**src/rtl/mdio_read_sequencer_if.sv**
```systemverilog
// Host-side word handshake for the MDIO read sequencer.
// Ports: out_data/out_valid (sequencer to host), out_ready (host to sequencer).
interface mdio_read_sequencer_if;
    logic [8:0] out_data;
    logic       out_valid;
    logic       out_ready;

    modport master (
        output out_data,
        output out_valid,
        input  out_ready
    );

    modport slave (
        input  out_data,
        input  out_valid,
        output out_ready
    );
endinterface

```
**src/rtl/mdio_read_sequencer.sv**
```systemverilog
// Sweeps MDIO capture-memory lanes across an address window and hands each word to the host.
// Ports: clk/rstn, start/abort/cfg_* control, rf_mdio_* read path, out_if handshake, busy/done/cfg_err/word_cnt status.
module mdio_read_sequencer #(
    parameter int RD_LAT = 3
) (
    input  logic        clk,
    input  logic        rstn,
    input  logic        start,
    input  logic        abort,
    input  logic        cfg_96path_en,
    input  logic [14:0] cfg_addr_start,
    input  logic [14:0] cfg_addr_end,
    output logic        mdio_read_en,
    output logic        rf_mdio_read_pulse,
    output logic [6:0]  rf_mdio_data_sel,
    output logic [14:0] rf_mdio_memory_addr,
    input  logic [8:0]  rf_mdio_pkt_data,
    mdio_read_sequencer_if.master out_if,
    output logic        busy,
    output logic        done,
    output logic        cfg_err,
    output logic [21:0] word_cnt
);

    typedef enum logic [2:0] {
        IDLE,
        ISSUE,
        WAIT,
        HOLD,
        NEXT,
        DONE
    } state_t;

    localparam logic [3:0] LAT_LOAD = 4'(RD_LAT - 1);

    state_t      state_q, state_d;
    logic [3:0]  lat_q, lat_d;
    logic [6:0]  sel_q, sel_d;
    logic [6:0]  last_q, last_d;
    logic [14:0] addr_q, addr_d;
    logic [14:0] a_start_q, a_start_d;
    logic [14:0] a_end_q, a_end_d;
    logic [8:0]  data_q, data_d;
    logic        valid_q, valid_d;
    logic [21:0] cnt_q, cnt_d;
    logic        done_q, done_d;
    logic        err_q, err_d;
    logic        cfg_ok;

    assign cfg_ok = (cfg_addr_end >= cfg_addr_start);

    always_ff @(posedge clk) begin
        if (!rstn) begin
            state_q   <= IDLE;
            lat_q     <= '0;
            sel_q     <= '0;
            last_q    <= '0;
            addr_q    <= '0;
            a_start_q <= '0;
            a_end_q   <= '0;
            data_q    <= '0;
            valid_q   <= 1'b0;
            cnt_q     <= '0;
            done_q    <= 1'b0;
            err_q     <= 1'b0;
        end else begin
            state_q   <= state_d;
            lat_q     <= lat_d;
            sel_q     <= sel_d;
            last_q    <= last_d;
            addr_q    <= addr_d;
            a_start_q <= a_start_d;
            a_end_q   <= a_end_d;
            data_q    <= data_d;
            valid_q   <= valid_d;
            cnt_q     <= cnt_d;
            done_q    <= done_d;
            err_q     <= err_d;
        end
    end

    always_comb begin
        state_d   = state_q;
        lat_d     = lat_q;
        sel_d     = sel_q;
        last_d    = last_q;
        addr_d    = addr_q;
        a_start_d = a_start_q;
        a_end_d   = a_end_q;
        data_d    = data_q;
        valid_d   = valid_q;
        cnt_d     = cnt_q;
        done_d    = done_q;
        err_d     = 1'b0;

        if (abort) begin
            // word_cnt survives an abort so the host can see progress
            state_d = IDLE;
            valid_d = 1'b0;
            done_d  = 1'b0;
        end else begin
            unique case (state_q)
                IDLE, DONE: begin
                    if (start) begin
                        if (cfg_ok) begin
                            last_d    = cfg_96path_en ? 7'd95 : 7'd47;
                            a_start_d = cfg_addr_start;
                            a_end_d   = cfg_addr_end;
                            sel_d     = '0;
                            addr_d    = cfg_addr_start;
                            cnt_d     = '0;
                            done_d    = 1'b0;
                            state_d   = ISSUE;
                        end else begin
                            err_d = 1'b1;
                        end
                    end
                end
                ISSUE: begin
                    lat_d   = LAT_LOAD;
                    state_d = WAIT;
                end
                WAIT: begin
                    if (lat_q == 4'd0) begin
                        data_d  = rf_mdio_pkt_data;
                        valid_d = 1'b1;
                        state_d = HOLD;
                    end else begin
                        lat_d = lat_q - 4'd1;
                    end
                end
                HOLD: begin
                    if (out_if.out_ready) begin
                        valid_d = 1'b0;
                        cnt_d   = cnt_q + 22'd1;
                        state_d = NEXT;
                    end
                end
                NEXT: begin
                    // compare before increment: an end of 0x7FFF never wraps
                    if (addr_q != a_end_q) begin
                        addr_d  = addr_q + 15'd1;
                        state_d = ISSUE;
                    end else if (sel_q != last_q) begin
                        sel_d   = sel_q + 7'd1;
                        addr_d  = a_start_q;
                        state_d = ISSUE;
                    end else begin
                        done_d  = 1'b1;
                        state_d = DONE;
                    end
                end
                default: state_d = IDLE;
            endcase
        end
    end

    assign busy                = (state_q != IDLE) && (state_q != DONE);
    assign mdio_read_en        = busy;
    assign rf_mdio_read_pulse  = (state_q == ISSUE);
    assign rf_mdio_data_sel    = sel_q;
    assign rf_mdio_memory_addr = addr_q;
    assign out_if.out_data     = data_q;
    assign out_if.out_valid    = valid_q;
    assign done                = done_q;
    assign cfg_err             = err_q;
    assign word_cnt            = cnt_q;

endmodule

```
**src/flat_wrapper.sv**
```systemverilog
// flat-port wrapper written by rule: the top's interface ports become plain ports
module mdio_read_sequencer_flat 
#(
    parameter int RD_LAT = 3
)
  (clk, rstn, start, abort, cfg_96path_en, cfg_addr_start, cfg_addr_end, mdio_read_en, rf_mdio_read_pulse, rf_mdio_data_sel, rf_mdio_memory_addr, rf_mdio_pkt_data, busy, done, cfg_err, word_cnt, out_if_out_data, out_if_out_valid, out_if_out_ready);
  mdio_read_sequencer_if out_if_i ();
  input  logic clk;
  input  logic rstn;
  input  logic start;
  input  logic abort;
  input  logic cfg_96path_en;
  input  logic [14:0] cfg_addr_start;
  input  logic [14:0] cfg_addr_end;
  output logic mdio_read_en;
  output logic rf_mdio_read_pulse;
  output logic [6:0] rf_mdio_data_sel;
  output logic [14:0] rf_mdio_memory_addr;
  input  logic [8:0] rf_mdio_pkt_data;
  output logic busy;
  output logic done;
  output logic cfg_err;
  output logic [21:0] word_cnt;
  output wire logic [$bits(out_if_i.out_data)-1:0] out_if_out_data;
  output wire logic [$bits(out_if_i.out_valid)-1:0] out_if_out_valid;
  input wire logic [$bits(out_if_i.out_ready)-1:0] out_if_out_ready;
  assign out_if_out_data = out_if_i.out_data;
  assign out_if_out_valid = out_if_i.out_valid;
  assign out_if_i.out_ready = out_if_out_ready;
  mdio_read_sequencer #(.RD_LAT(RD_LAT)) u_core (.clk(clk), .rstn(rstn), .start(start), .abort(abort), .cfg_96path_en(cfg_96path_en), .cfg_addr_start(cfg_addr_start), .cfg_addr_end(cfg_addr_end), .mdio_read_en(mdio_read_en), .rf_mdio_read_pulse(rf_mdio_read_pulse), .rf_mdio_data_sel(rf_mdio_data_sel), .rf_mdio_memory_addr(rf_mdio_memory_addr), .rf_mdio_pkt_data(rf_mdio_pkt_data), .out_if(out_if_i), .busy(busy), .done(done), .cfg_err(cfg_err), .word_cnt(word_cnt));
endmodule
```
**config.mk**
```make
export PLATFORM = asap7
export DESIGN_NAME = mdio_read_sequencer_flat
export DESIGN_NICKNAME = d
export VERILOG_FILES = /design/src/rtl/mdio_read_sequencer_if.sv /design/src/rtl/mdio_read_sequencer.sv /design/src/flat_wrapper.sv
export SDC_FILE = /design/constraint.sdc
export NUM_CORES = 1
export LEC_CHECK = 0
export BUFFER_PORTS_ARGS = -buffer_cell BUFx2_ASAP7_75t_R
export CORE_UTILIZATION = 50
export CORNER = BC
export DETAILED_ROUTE_END_ITERATION = 10
export GPL_ROUTABILITY_DRIVEN = 0
export GPL_TIMING_DRIVEN = 0
export PLACE_DENSITY_LB_ADDON = 0.05
export RECOVER_POWER = 100
export SLEW_MARGIN = 5
export SYNTH_ARGS = -nofsm -noshare
export SYNTH_HDL_FRONTEND = slang
export SYNTH_SLANG_ARGS = --single-unit
```
**constraint.sdc**
```tcl
# times in ps, capacitances in fF
create_clock -name clk -period 290 [get_ports clk]
set_input_delay 43.5 -clock clk [delete_from_list [all_inputs] [get_ports clk]]
set_output_delay 43.5 -clock clk [all_outputs]
set_load 5 [all_outputs]
```
==> out/qor.yml, run 1 <==
timing:
  finalSetupViolations: 0
  min_period_ps: 287
  clock_skew_ps: 3.70
  timing.fmax_mhz: 3480
  finalSetupTns_ps: 0
  worst_pin_slew_ps: 48.4
  max_slew_margin_pct: 84.9
  rsz0062_at_grt: "no"
  hold_viol: 0
  period_share_pct: 99.0
  slew_violations: 0
  hold_ws_ps: 12.2
route:
  viasPerCell: 7.48
  via_count: 6663
  drtIter0Drc: 162
  drtPass1Iterations: 4
  finalWirelength_um: 2000
  wire_per_inst_um: 2.25
  drc: 0
  final_antenna_net_count: 0
synthesis:
  netlist_area_sq_um: 83.6
  synth_cell_type_count: 42
  synth_top_flop_cell: "DFFHQNx1"
  yosysSeqAreaShare_pct: 33.5
  syn_area_per_cell_sq_um: 0.123
  synth_most_common_cell: "INVx1"
  synth_top_area_share_pct: 33.5
  synth_warnings: 1
  yosys_register_bits: 96
  synth.net_count: 724
  post-synth-top-area-cell: "DFFHQNx1"
  synth_commonest_cells: "98 x INVx1, 96 x DFFHQNx1, 80 x OA211x2"
  syn_inst: 679
  async_flop_share_pct: 0
  yosys-top-cells-area: "DFFHQNx1 33%, OA211x2 11%, NAND2x1 6.0%"
layout:
  insertedDiodeCount: 0
  layout-drive-gt1-share_pct: 45.5
  syn2layout_area_growth_pct: 14.3
  post_layout_nonfiller_instances: 891
  fin_nets: 839
hold_path:
  worstHoldStart: "rf_mdio_pkt_data[5]"
  holdPathStages: 2
  worstHoldEndpoint: "u_core.out_if.out_data[5]$_SDFFE_PN0P_"
  hp-class: "in -> reg"
floorplan:
  core_area_sq_um: 163
  rows: 47
  ios: 104
  start_util_pct: 51.3
  fp.dieH_um: 14.9
  die_area_sq_um: 223
  die_w_um: 14.9
clock_network:
  cts-root-buf: "BUFx4"
  clkLatencyLatePin_ps: 50
  cts.reportedPaths.clkPinSlew_ps: 21
  cts_tree: "built"
  h-tree-depth: 3
  cts_buffers: 9
  clock_path_buffers: 2
  cts_sinks: 96
critical_path:
  cp.arrival_ps: 335
  worstPathMaxFanout: 10
  cp_data_required_time_ps: 338
  timing.rr.end: "u_core.rf_mdio_memory_addr[12]$_SDFFE_PN0P_"
  end_kind: "flip-flop"
  rrSetupSlack_ps: 3
  r2r_cells: 9
  path_class: "reg -> reg"
  start_kind: "flip-flop"
  rr_startpoint: "u_core.rf_mdio_memory_addr[0]$_SDFFE_PN0P_"
grt:
  grt_pass1_wl_um: 3070
  grt_usage_pct: 10.7
  gr-total-overflow: 0
  grt_max_degree: 15
  grt_pass1_vias: 6256
power_and_ir_drop:
  cellLeakagePower_nw: 63.4
  p_per_area_nw_per_um2: 11600
  vdd_drop_max_mv: 3.27
place:
  dp_hpwl_um: 1490
  portBuffers: 102
  placedCellCount: 875
run:
  maxCapViolations: 0
status:
  status: "complete, no violations"
==> per-layer routing <==
layer  track usage (%)  wire, um  part of all wire (%)
M6                   0         0                     0
M7                   0         0                     0
M4                2.69       180                   9.0
M5                3.31        64                   3.2
M2                24.2       784                    39
M3                21.7       971                    49
==> area by class of cell <==
class                      instances  area [sq um]
clock inverter                     3         0.248
tap                               94          2.74
multi-input combinational        444          48.5
sequential                        96          28.0
inverter                          98          4.30
timing repair buffer             104          7.61
fill                             903          67.5
buffer                            41          3.12
clock buffer                      11          1.06
==> where the power goes <==
group / leakage (nW) / internal [mW] / switching (mW)
Sequential: 15.9 / 0.529 / 0.0196
Clock: 0.951 / 0.0900 / 0.171
Combinational: 46.5 / 0.137 / 0.166
==> stage by stage <==
step | area, sq um | util [%] | power [mW] | setup slack (ps)
after global placement | 93.8 | 57.5 | 0.862 | -22.2
final | 95.6 | 58.6 | 1.11 | 3.04
after CTS | 95.2 | 58.4 | 1.11 | 2.84
after detailed placement | 93.8 | 57.5 | 0.865 | -21.1
after floorplan | 83.6 | - | 0.801 | 17.6
after global routing | 95.6 | 58.6 | 1.14 | 1.01
==> critical path: stages, from the launching register on <==
cell	delay, ps
DFFHQNx2	52
XOR2x2	23
OR4x1	26
OR4x1	42
NOR2x2	21
AND3x1	21
BUFx2	23
NOR2x1	24
BUFx4f	27
AO21x2	22
==> repair_timing <==
action | in CTS | in global routing
setup buffers | 0 | 2
endpoints found under the setup margin | 10 | 25
pin swaps | 0 | 2
hold buffers | 0 | 0
resized for setup | 5 | 7
==> flip-flops by register name, summed over array words and instances, names as in the netlist <==
name and flops:
u_core.state_q 3, u_core.last_q 3, u_core.a_end_q 15, u_core.out_if.out_data 9, u_core.rf_mdio_data_sel 7, u_core.cfg_err 1, u_core.rf_mdio_memory_addr 15, u_core.out_if.out_valid 1
u_core.word_cnt 22, u_core.a_start_q 15, u_core.done 1, u_core.lat_q 4
==> kinds of logic (layout without fill, tap and decap cells) <==
kind of cell           Yosys count  in the layout  synth area share, %
XOR/XNOR                        28             28                 5.39
AND/OR/NAND/NOR                220            220                 24.6
AO/OA/AOI/OAI                  196            196                 27.7
flip-flops                      96             96                 33.5
buffers and inverters          139            257                 8.81
==> placed cells by master (no fill, tap or decap), types with 3 or more instances in the layout <==
master and count:
AO22x1 4, AND5x1 5, OR3x1 31, OA21x2 30, AOI211x1 3, NAND2x1 57, BUFx4 9, BUFx3 3
OR4x1 10, OR2x4 3, OR2x2 12, OAI22x1 5, INVx1 97, DFFHQNx2 3, AND4x1 8, AND2x2 21
AO21x1 29, OA211x2 80, OAI21x1 22, BUFx2 142, AND3x1 33, DFFHQNx1 93, OR4x2 7, NOR2x1 18
XOR2x2 16, XNOR2x2 11, OR3x4 3, AOI21x1 5, OR5x1 5, AO31x2 5
==> how the worst max path moves through the flow <==
stage	start	end	slack [ps]	cells after the start
detailed placement	cfg_addr_end[13]	u_core.rf_mdio_memory_addr[12]$_SDFFE_PN0P_	-21	10
global route	u_core.word_cnt[3]$_SDFFE_PN0P_	u_core.word_cnt[21]$_SDFFE_PN0P_	1	7
finish	u_core.rf_mdio_memory_addr[0]$_SDFFE_PN0P_	u_core.rf_mdio_memory_addr[12]$_SDFFE_PN0P_	3	9
global placement	cfg_addr_end[13]	u_core.rf_mdio_memory_addr[12]$_SDFFE_PN0P_	-22	10
CTS	u_core.rf_mdio_memory_addr[0]$_SDFFE_PN0P_	u_core.rf_mdio_data_sel[3]$_SDFFE_PN0P_	3	8
floorplan	u_core.rf_mdio_memory_addr[3]$_SDFFE_PN0P_	u_core.rf_mdio_memory_addr[14]$_SDFFE_PN0P_	18	8
Note: power is estimated with default switching activity, not from simulation.
==> run 2, diff against run 1 <==
--- a/config.mk
+++ b/config.mk
@@ -11,7 +11,7 @@
 export DETAILED_ROUTE_END_ITERATION = 10
 export GPL_ROUTABILITY_DRIVEN = 0
 export GPL_TIMING_DRIVEN = 0
-export PLACE_DENSITY_LB_ADDON = 0.05
+export PLACE_DENSITY = 0.73
 export RECOVER_POWER = 100
 export SLEW_MARGIN = 5
 export SYNTH_ARGS = -nofsm -noshare
==> out/qor.yml, run 2 (synthesis gave the netlist of run 1 again) <==
place:
  dp_hpwl_um: 1520
  portBuffers: 102
route:
  drc: 0
  drtIter0Drc: 146
  m4_wirelength_um: 161
  drtPass1Iterations: 4
  top_layer: "M5"
  via_count: 6694
  wl_m2_um: 765
  wl_m3_um: 994
  finalWirelength_um: 1990
  wire_per_inst_um: 2.23
  final_antenna_net_count: 0
  viasPerCell: 7.50
critical_path:
  path_class: "reg -> reg"
  start_kind: "flip-flop"
  critical_path.most_common_cell: "OR5x1"
  end_kind: "flip-flop"
  path_cells: "OR5x1 > OR4x2 > OR5x1 > OR2x2 > AND3x1 > OR3x1 > OA211x2 > AO21x2"
  slowest_delay_ps: 53
  path_delay_family: "simple AND/OR/NAND/NOR gates"
  critPathSlowestCell: "DFFHQNx2"
  path_buf_inv: 0
  cp_data_required_time_ps: 338
  cp.arrival_ps: 335
  worstPathMaxFanout: 5
layout:
  fillers: 881
  syn2layout_area_growth_pct: 16.2
  fin_nets: 839
  mostFrequentLayoutCell: "BUFx2"
  layout-drive-gt1-share_pct: 45.6
  layout_common_cells: "141 x BUFx2, 97 x INVx1, 93 x DFFHQNx1, 80 x OA211x2, 57 x NAND2x1"
  insertedDiodeCount: 0
  largest_register_ffs: 22
clock_network:
  cts_hold_buffers: 0
  h-tree-depth: 3
  clkLatencyLatePin_ps: 50
  cts.reportedPaths.clkPinSlew_ps: 22
  cts-root-buf: "BUFx4"
  clock_path_buffers: 2
  cts_sinks: 96
  cts_tree: "built"
  cts_buffers: 9
power_and_ir_drop:
  clkPwrFrac_pct: 34.6
  p_comb_share_pct: 23.2
  total_power_mw: 1.30
  p_per_area_nw_per_um2: 13400
  cellLeakagePower_nw: 65.0
  p_int_mw: 0.936
  seq_power_share_pct: 42.2
  p_switching_mw: 0.364
  vdd_drop_max_mv: 3.82
  p_sw_share_pct: 28.0
floorplan:
  core_area_sq_um: 163
  die_w_um: 14.9
  die_area_sq_um: 223
  fp.dieH_um: 14.9
  rows: 47
  start_util_pct: 51.3
  ios: 104
grt:
  grt_pass1_vias: 6173
  grt_pass1_wl_um: 3050
  gr-total-overflow: 0
  grt_usage_pct: 10.6
  grt_max_degree: 16
timing:
  slew_violations: 0
  timing.fmax_mhz: 3490
  hold_viol: 0
  finalSetupTns_ps: 0
  hold_ws_ps: 12.0
  max_slew_margin_pct: 84.9
  clock_skew_ps: 3.73
  min_period_ps: 287
  finalSetupViolations: 0
  worst_pin_slew_ps: 48.4
  period_share_pct: 98.9
run:
  maxCapViolations: 0
hold_path:
  hp-class: "in -> reg"
status:
  status: "complete, no violations"
run 2: changes by cell type in the layout (fill, tap and decap cells not counted), sizes merged:
cell / delta
BUF: +5
INV: -3
run 2: final cells by class:
| type | count | area, sq um | share of cell area, % |
|---|---|---|---|
| Clock buffer | 16 | 2.89 | 2.97 |
| Multi-Input combinational cell | 444 | 48.4 | 49.9 |
| Sequential cell | 96 | 28.0 | 28.9 |
| Tap cell | 94 | 2.74 | 2.82 |
| Timing Repair Buffer | 104 | 7.61 | 7.84 |
| Inverter | 98 | 4.30 | 4.43 |
| Buffer | 41 | 3.09 | 3.18 |
run 2: metrics by stage:
step / cell area [sq um] / cells / util (%) / worst slack (ps)
after floorplan: 83.6 / 679 / - / 17.6
after global placement: 93.8 / 875 / 57.5 / -23.1
after detailed placement: 93.8 / 875 / 57.5 / -22.5
after CTS: 96.7 / 891 / 59.3 / 4.42
after global routing: 97.1 / 893 / 59.5 / -0.357
final: 97.1 / 893 / 59.5 / 3.24
run 2: path summary, 6_finish.rpt:
check	from	to	slack [ps]	cells past startpoint
setup / recovery	u_core.rf_mdio_memory_addr[3]$_SDFFE_PN0P_	u_core.rf_mdio_memory_addr[12]$_SDFFE_PN0P_	3	8
setup reg to reg	u_core.rf_mdio_memory_addr[3]$_SDFFE_PN0P_	u_core.rf_mdio_memory_addr[12]$_SDFFE_PN0P_	3	8
hold / removal	rf_mdio_pkt_data[4]	u_core.out_if.out_data[4]$_SDFFE_PN0P_	12	2
hold reg to reg	u_core.last_q[3]$_SDFFE_PN0P_	u_core.last_q[3]$_SDFFE_PN0P_	40	1
run 2: layer usage:
layer  vias to the layer above  GRT usage (%)
M4                          76           2.44
M3                         406           21.7
M6                           0              0
M5                           0           3.49
M1                        2596              -
M7                           -              0
M2                        3616           23.8
run 2: what timing repair did:
item                                    CTS  global route
resized for setup                         2             7
cloned                                    0             0
endpoints found under the setup margin    9            20
pin swaps                                 0             1
setup buffers                             0             2
run 2: worst reg2reg max path, stage delays in order, from the launching register on:
cell      delay [ps]
DFFHQNx2          53
OR5x1             47
OR4x2             42
OR5x1             46
OR2x2             24
AND3x1            12
OR3x1             20
OA211x2           26
AO21x2            17
run 2: power by group through the flow:
stage | Clock [mW] | Combinational, mW | Sequential (mW)
final | 0.449 | 0.302 | 0.549
after global routing | 0.464 | 0.312 | 0.550
after CTS | 0.451 | 0.295 | 0.549
after detailed placement | 0 | 0.294 | 0.569
after global placement | 0 | 0.291 | 0.569
after floorplan | 0 | 0.235 | 0.567
==> run 3, diff against run 2 <==
--- a/config.mk
+++ b/config.mk
@@ -5,13 +5,12 @@
 export SDC_FILE = /design/constraint.sdc
 export NUM_CORES = 1
 export LEC_CHECK = 0
-export BUFFER_PORTS_ARGS = -buffer_cell BUFx2_ASAP7_75t_R
-export CORE_UTILIZATION = 50
+export CORE_UTILIZATION = 33
 export CORNER = BC
 export DETAILED_ROUTE_END_ITERATION = 10
+export DONT_BUFFER_PORTS = 1
 export GPL_ROUTABILITY_DRIVEN = 0
 export GPL_TIMING_DRIVEN = 0
-export PLACE_DENSITY = 0.73
 export RECOVER_POWER = 100
 export SLEW_MARGIN = 5
 export SYNTH_ARGS = -nofsm -noshare
==> out/qor.yml, run 3 (synthesis gave the netlist of run 1 again) <==
power_and_ir_drop:
  vdd_drop_max_mv: 4.12
  total_power_mw: 1.25
  cellLeakagePower_nw: 60.9
  p_per_area_nw_per_um2: 13400
critical_path:
  path_cells: "OR5x1 > OR4x1 > OR5x1 > OR3x1 > XNOR2x1 > AO21x1 > OA211x2 > AO21x2"
  start_kind: "flip-flop"
  cp_data_required_time_ps: 340
  slowest_delay_ps: 54
  critPathSlowestCell: "DFFHQNx2"
  end_kind: "flip-flop"
  worstPathMaxFanout: 6
  cp.arrival_ps: 335
  path_buf_inv: 0
  critical_path.most_common_cell: "OR5x1"
  rr_startpoint: "u_core.rf_mdio_memory_addr[0]$_SDFFE_PN0P_"
  path_class: "reg -> reg"
  path_delay_family: "simple AND/OR/NAND/NOR gates"
  startpoint: "u_core.rf_mdio_memory_addr[0]$_SDFFE_PN0P_"
route:
  drtPass1Iterations: 4
  viasPerCell: 7.54
  finalWirelength_um: 2150
  wire_per_inst_um: 2.52
  drtIter0Drc: 127
  drc: 0
  final_antenna_net_count: 0
  via_count: 6437
place:
  placed_area_sq_um: 87.0
  dp_hpwl_um: 1570
  portBuffers: 0
timing:
  hold_viol: 0
  timing.fmax_mhz: 3500
  worst_pin_slew_ps: 55.5
  finalSetupViolations: 0
  max_slew_margin_pct: 82.7
  clock_skew_ps: 4.20
  period_share_pct: 98.5
  finalSetupTns_ps: 0
  rsz0062_at_grt: "no"
  slew_violations: 0
  min_period_ps: 286
clock_network:
  cts_tree: "built"
  cts_buffers: 9
  h-tree-depth: 3
  cts_sinks: 96
  clock_path_buffers: 2
  cts.reportedPaths.clkPinSlew_ps: 23
  clkLatencyLatePin_ps: 51
  cts-root-buf: "BUFx4"
hold_path:
  hp-class: "in -> reg"
  worstHoldStart: "cfg_96path_en"
layout:
  layout_common_cells: "97 x INVx1, 92 x DFFHQNx1, 80 x OA211x2, 77 x BUFx2, 57 x NAND2x1"
  fillers: 1257
  layout-drive-gt1-share_pct: 41.3
  syn2layout_area_growth_pct: 11.6
  finish.instance_area_sq_um: 93.3
  fin_nets: 778
  insertedDiodeCount: 0
  mostFrequentLayoutCell: "INVx1"
  largest_register_ffs: 22
floorplan:
  die_w_um: 17.9
  ios: 104
  rows: 58
  core_area_sq_um: 249
  start_util_pct: 33.6
  die_area_sq_um: 321
  fp.dieH_um: 17.9
grt:
  grt_max_degree: 17
  grt_usage_pct: 7.90
  grt_pass1_wl_um: 3180
  gr-total-overflow: 0
  grt_pass1_vias: 5785
status:
  status: "complete, no violations"
run:
  maxCapViolations: 0
run 3: worst register-to-register path, stage by stage (launching register included):
cell	delay [ps]
DFFHQNx2	54
OR5x1	45
OR4x1	42
OR5x1	47
OR3x1	28
XNOR2x1	16
AO21x1	16
OA211x2	22
AO21x2	17
run 3: final timing paths:
path / slack [ps] / end / depth (start not counted)
min reg2reg: 39 / u_core.last_q[3]$_SDFFE_PN0P_ / 1
max: 4 / u_core.rf_mdio_memory_addr[14]$_SDFFE_PN0P_ / 8
max reg2reg: 4 / u_core.rf_mdio_memory_addr[14]$_SDFFE_PN0P_ / 8
min: 5 / u_core.last_q[5]$_SDFFE_PN0P_ / 2
run 3: power by group:
part	internal (mW)	total [mW]	switching (mW)	leakage (nW)
registers	0.529	0.549	0.0197	16.0
clock network	0.227	0.417	0.190	2.32
logic	0.130	0.287	0.157	42.6
total	0.886	1.25	0.367	60.9
run 3: repair_timing:
item / 4_1_cts / 5_1_grt
resized for setup: 4 / 9
gates cloned: 0 / 0
setup buffers: 0 / 3
hold buffers: 40 / 0
pin swaps: 0 / 1
endpoints found under the setup margin: 11 / 28
endpoints found under the hold margin: 40 / 0
run 3: layout make-up:
type / instances / area [sq um] / area share, %
sequential: 96 / 28.1 / 30.1
timing repair buffer: 43 / 3.18 / 3.41
tap: 116 / 3.38 / 3.62
buffer: 41 / 3.11 / 3.33
multi-input combinational: 444 / 48.5 / 52.0
inverter: 98 / 4.30 / 4.61
clock inverter: 2 / 0.423 / 0.453
clock buffer: 14 / 2.38 / 2.55
run 3: metrics by stage:
stage / util (%) / setup slack, ps / hold WS [ps] / instances
final: 37.5 / 4.33 / 4.91 / 854
after global routing: 37.5 / 0.0134 / 1.94 / 854
after CTS: 37.4 / 0.597 / 2.96 / 851
after detailed placement: 35.0 / -13.8 / 38.8 / 795
after global placement: 35.0 / -16.1 / 38.8 / 795
after floorplan: - / 17.6 / 36.3 / 679
run 3: layer usage:
metal | GRT usage, % | up-vias | wire length, um
M7 | 0 | - | 0
M6 | 0 | 0 | 0
M5 | 1.98 | 0 | 72
M4 | 3.53 | 60 | 223
M3 | 15.3 | 354 | 988
M2 | 17.8 | 3549 | 866
M1 | - | 2474 | -
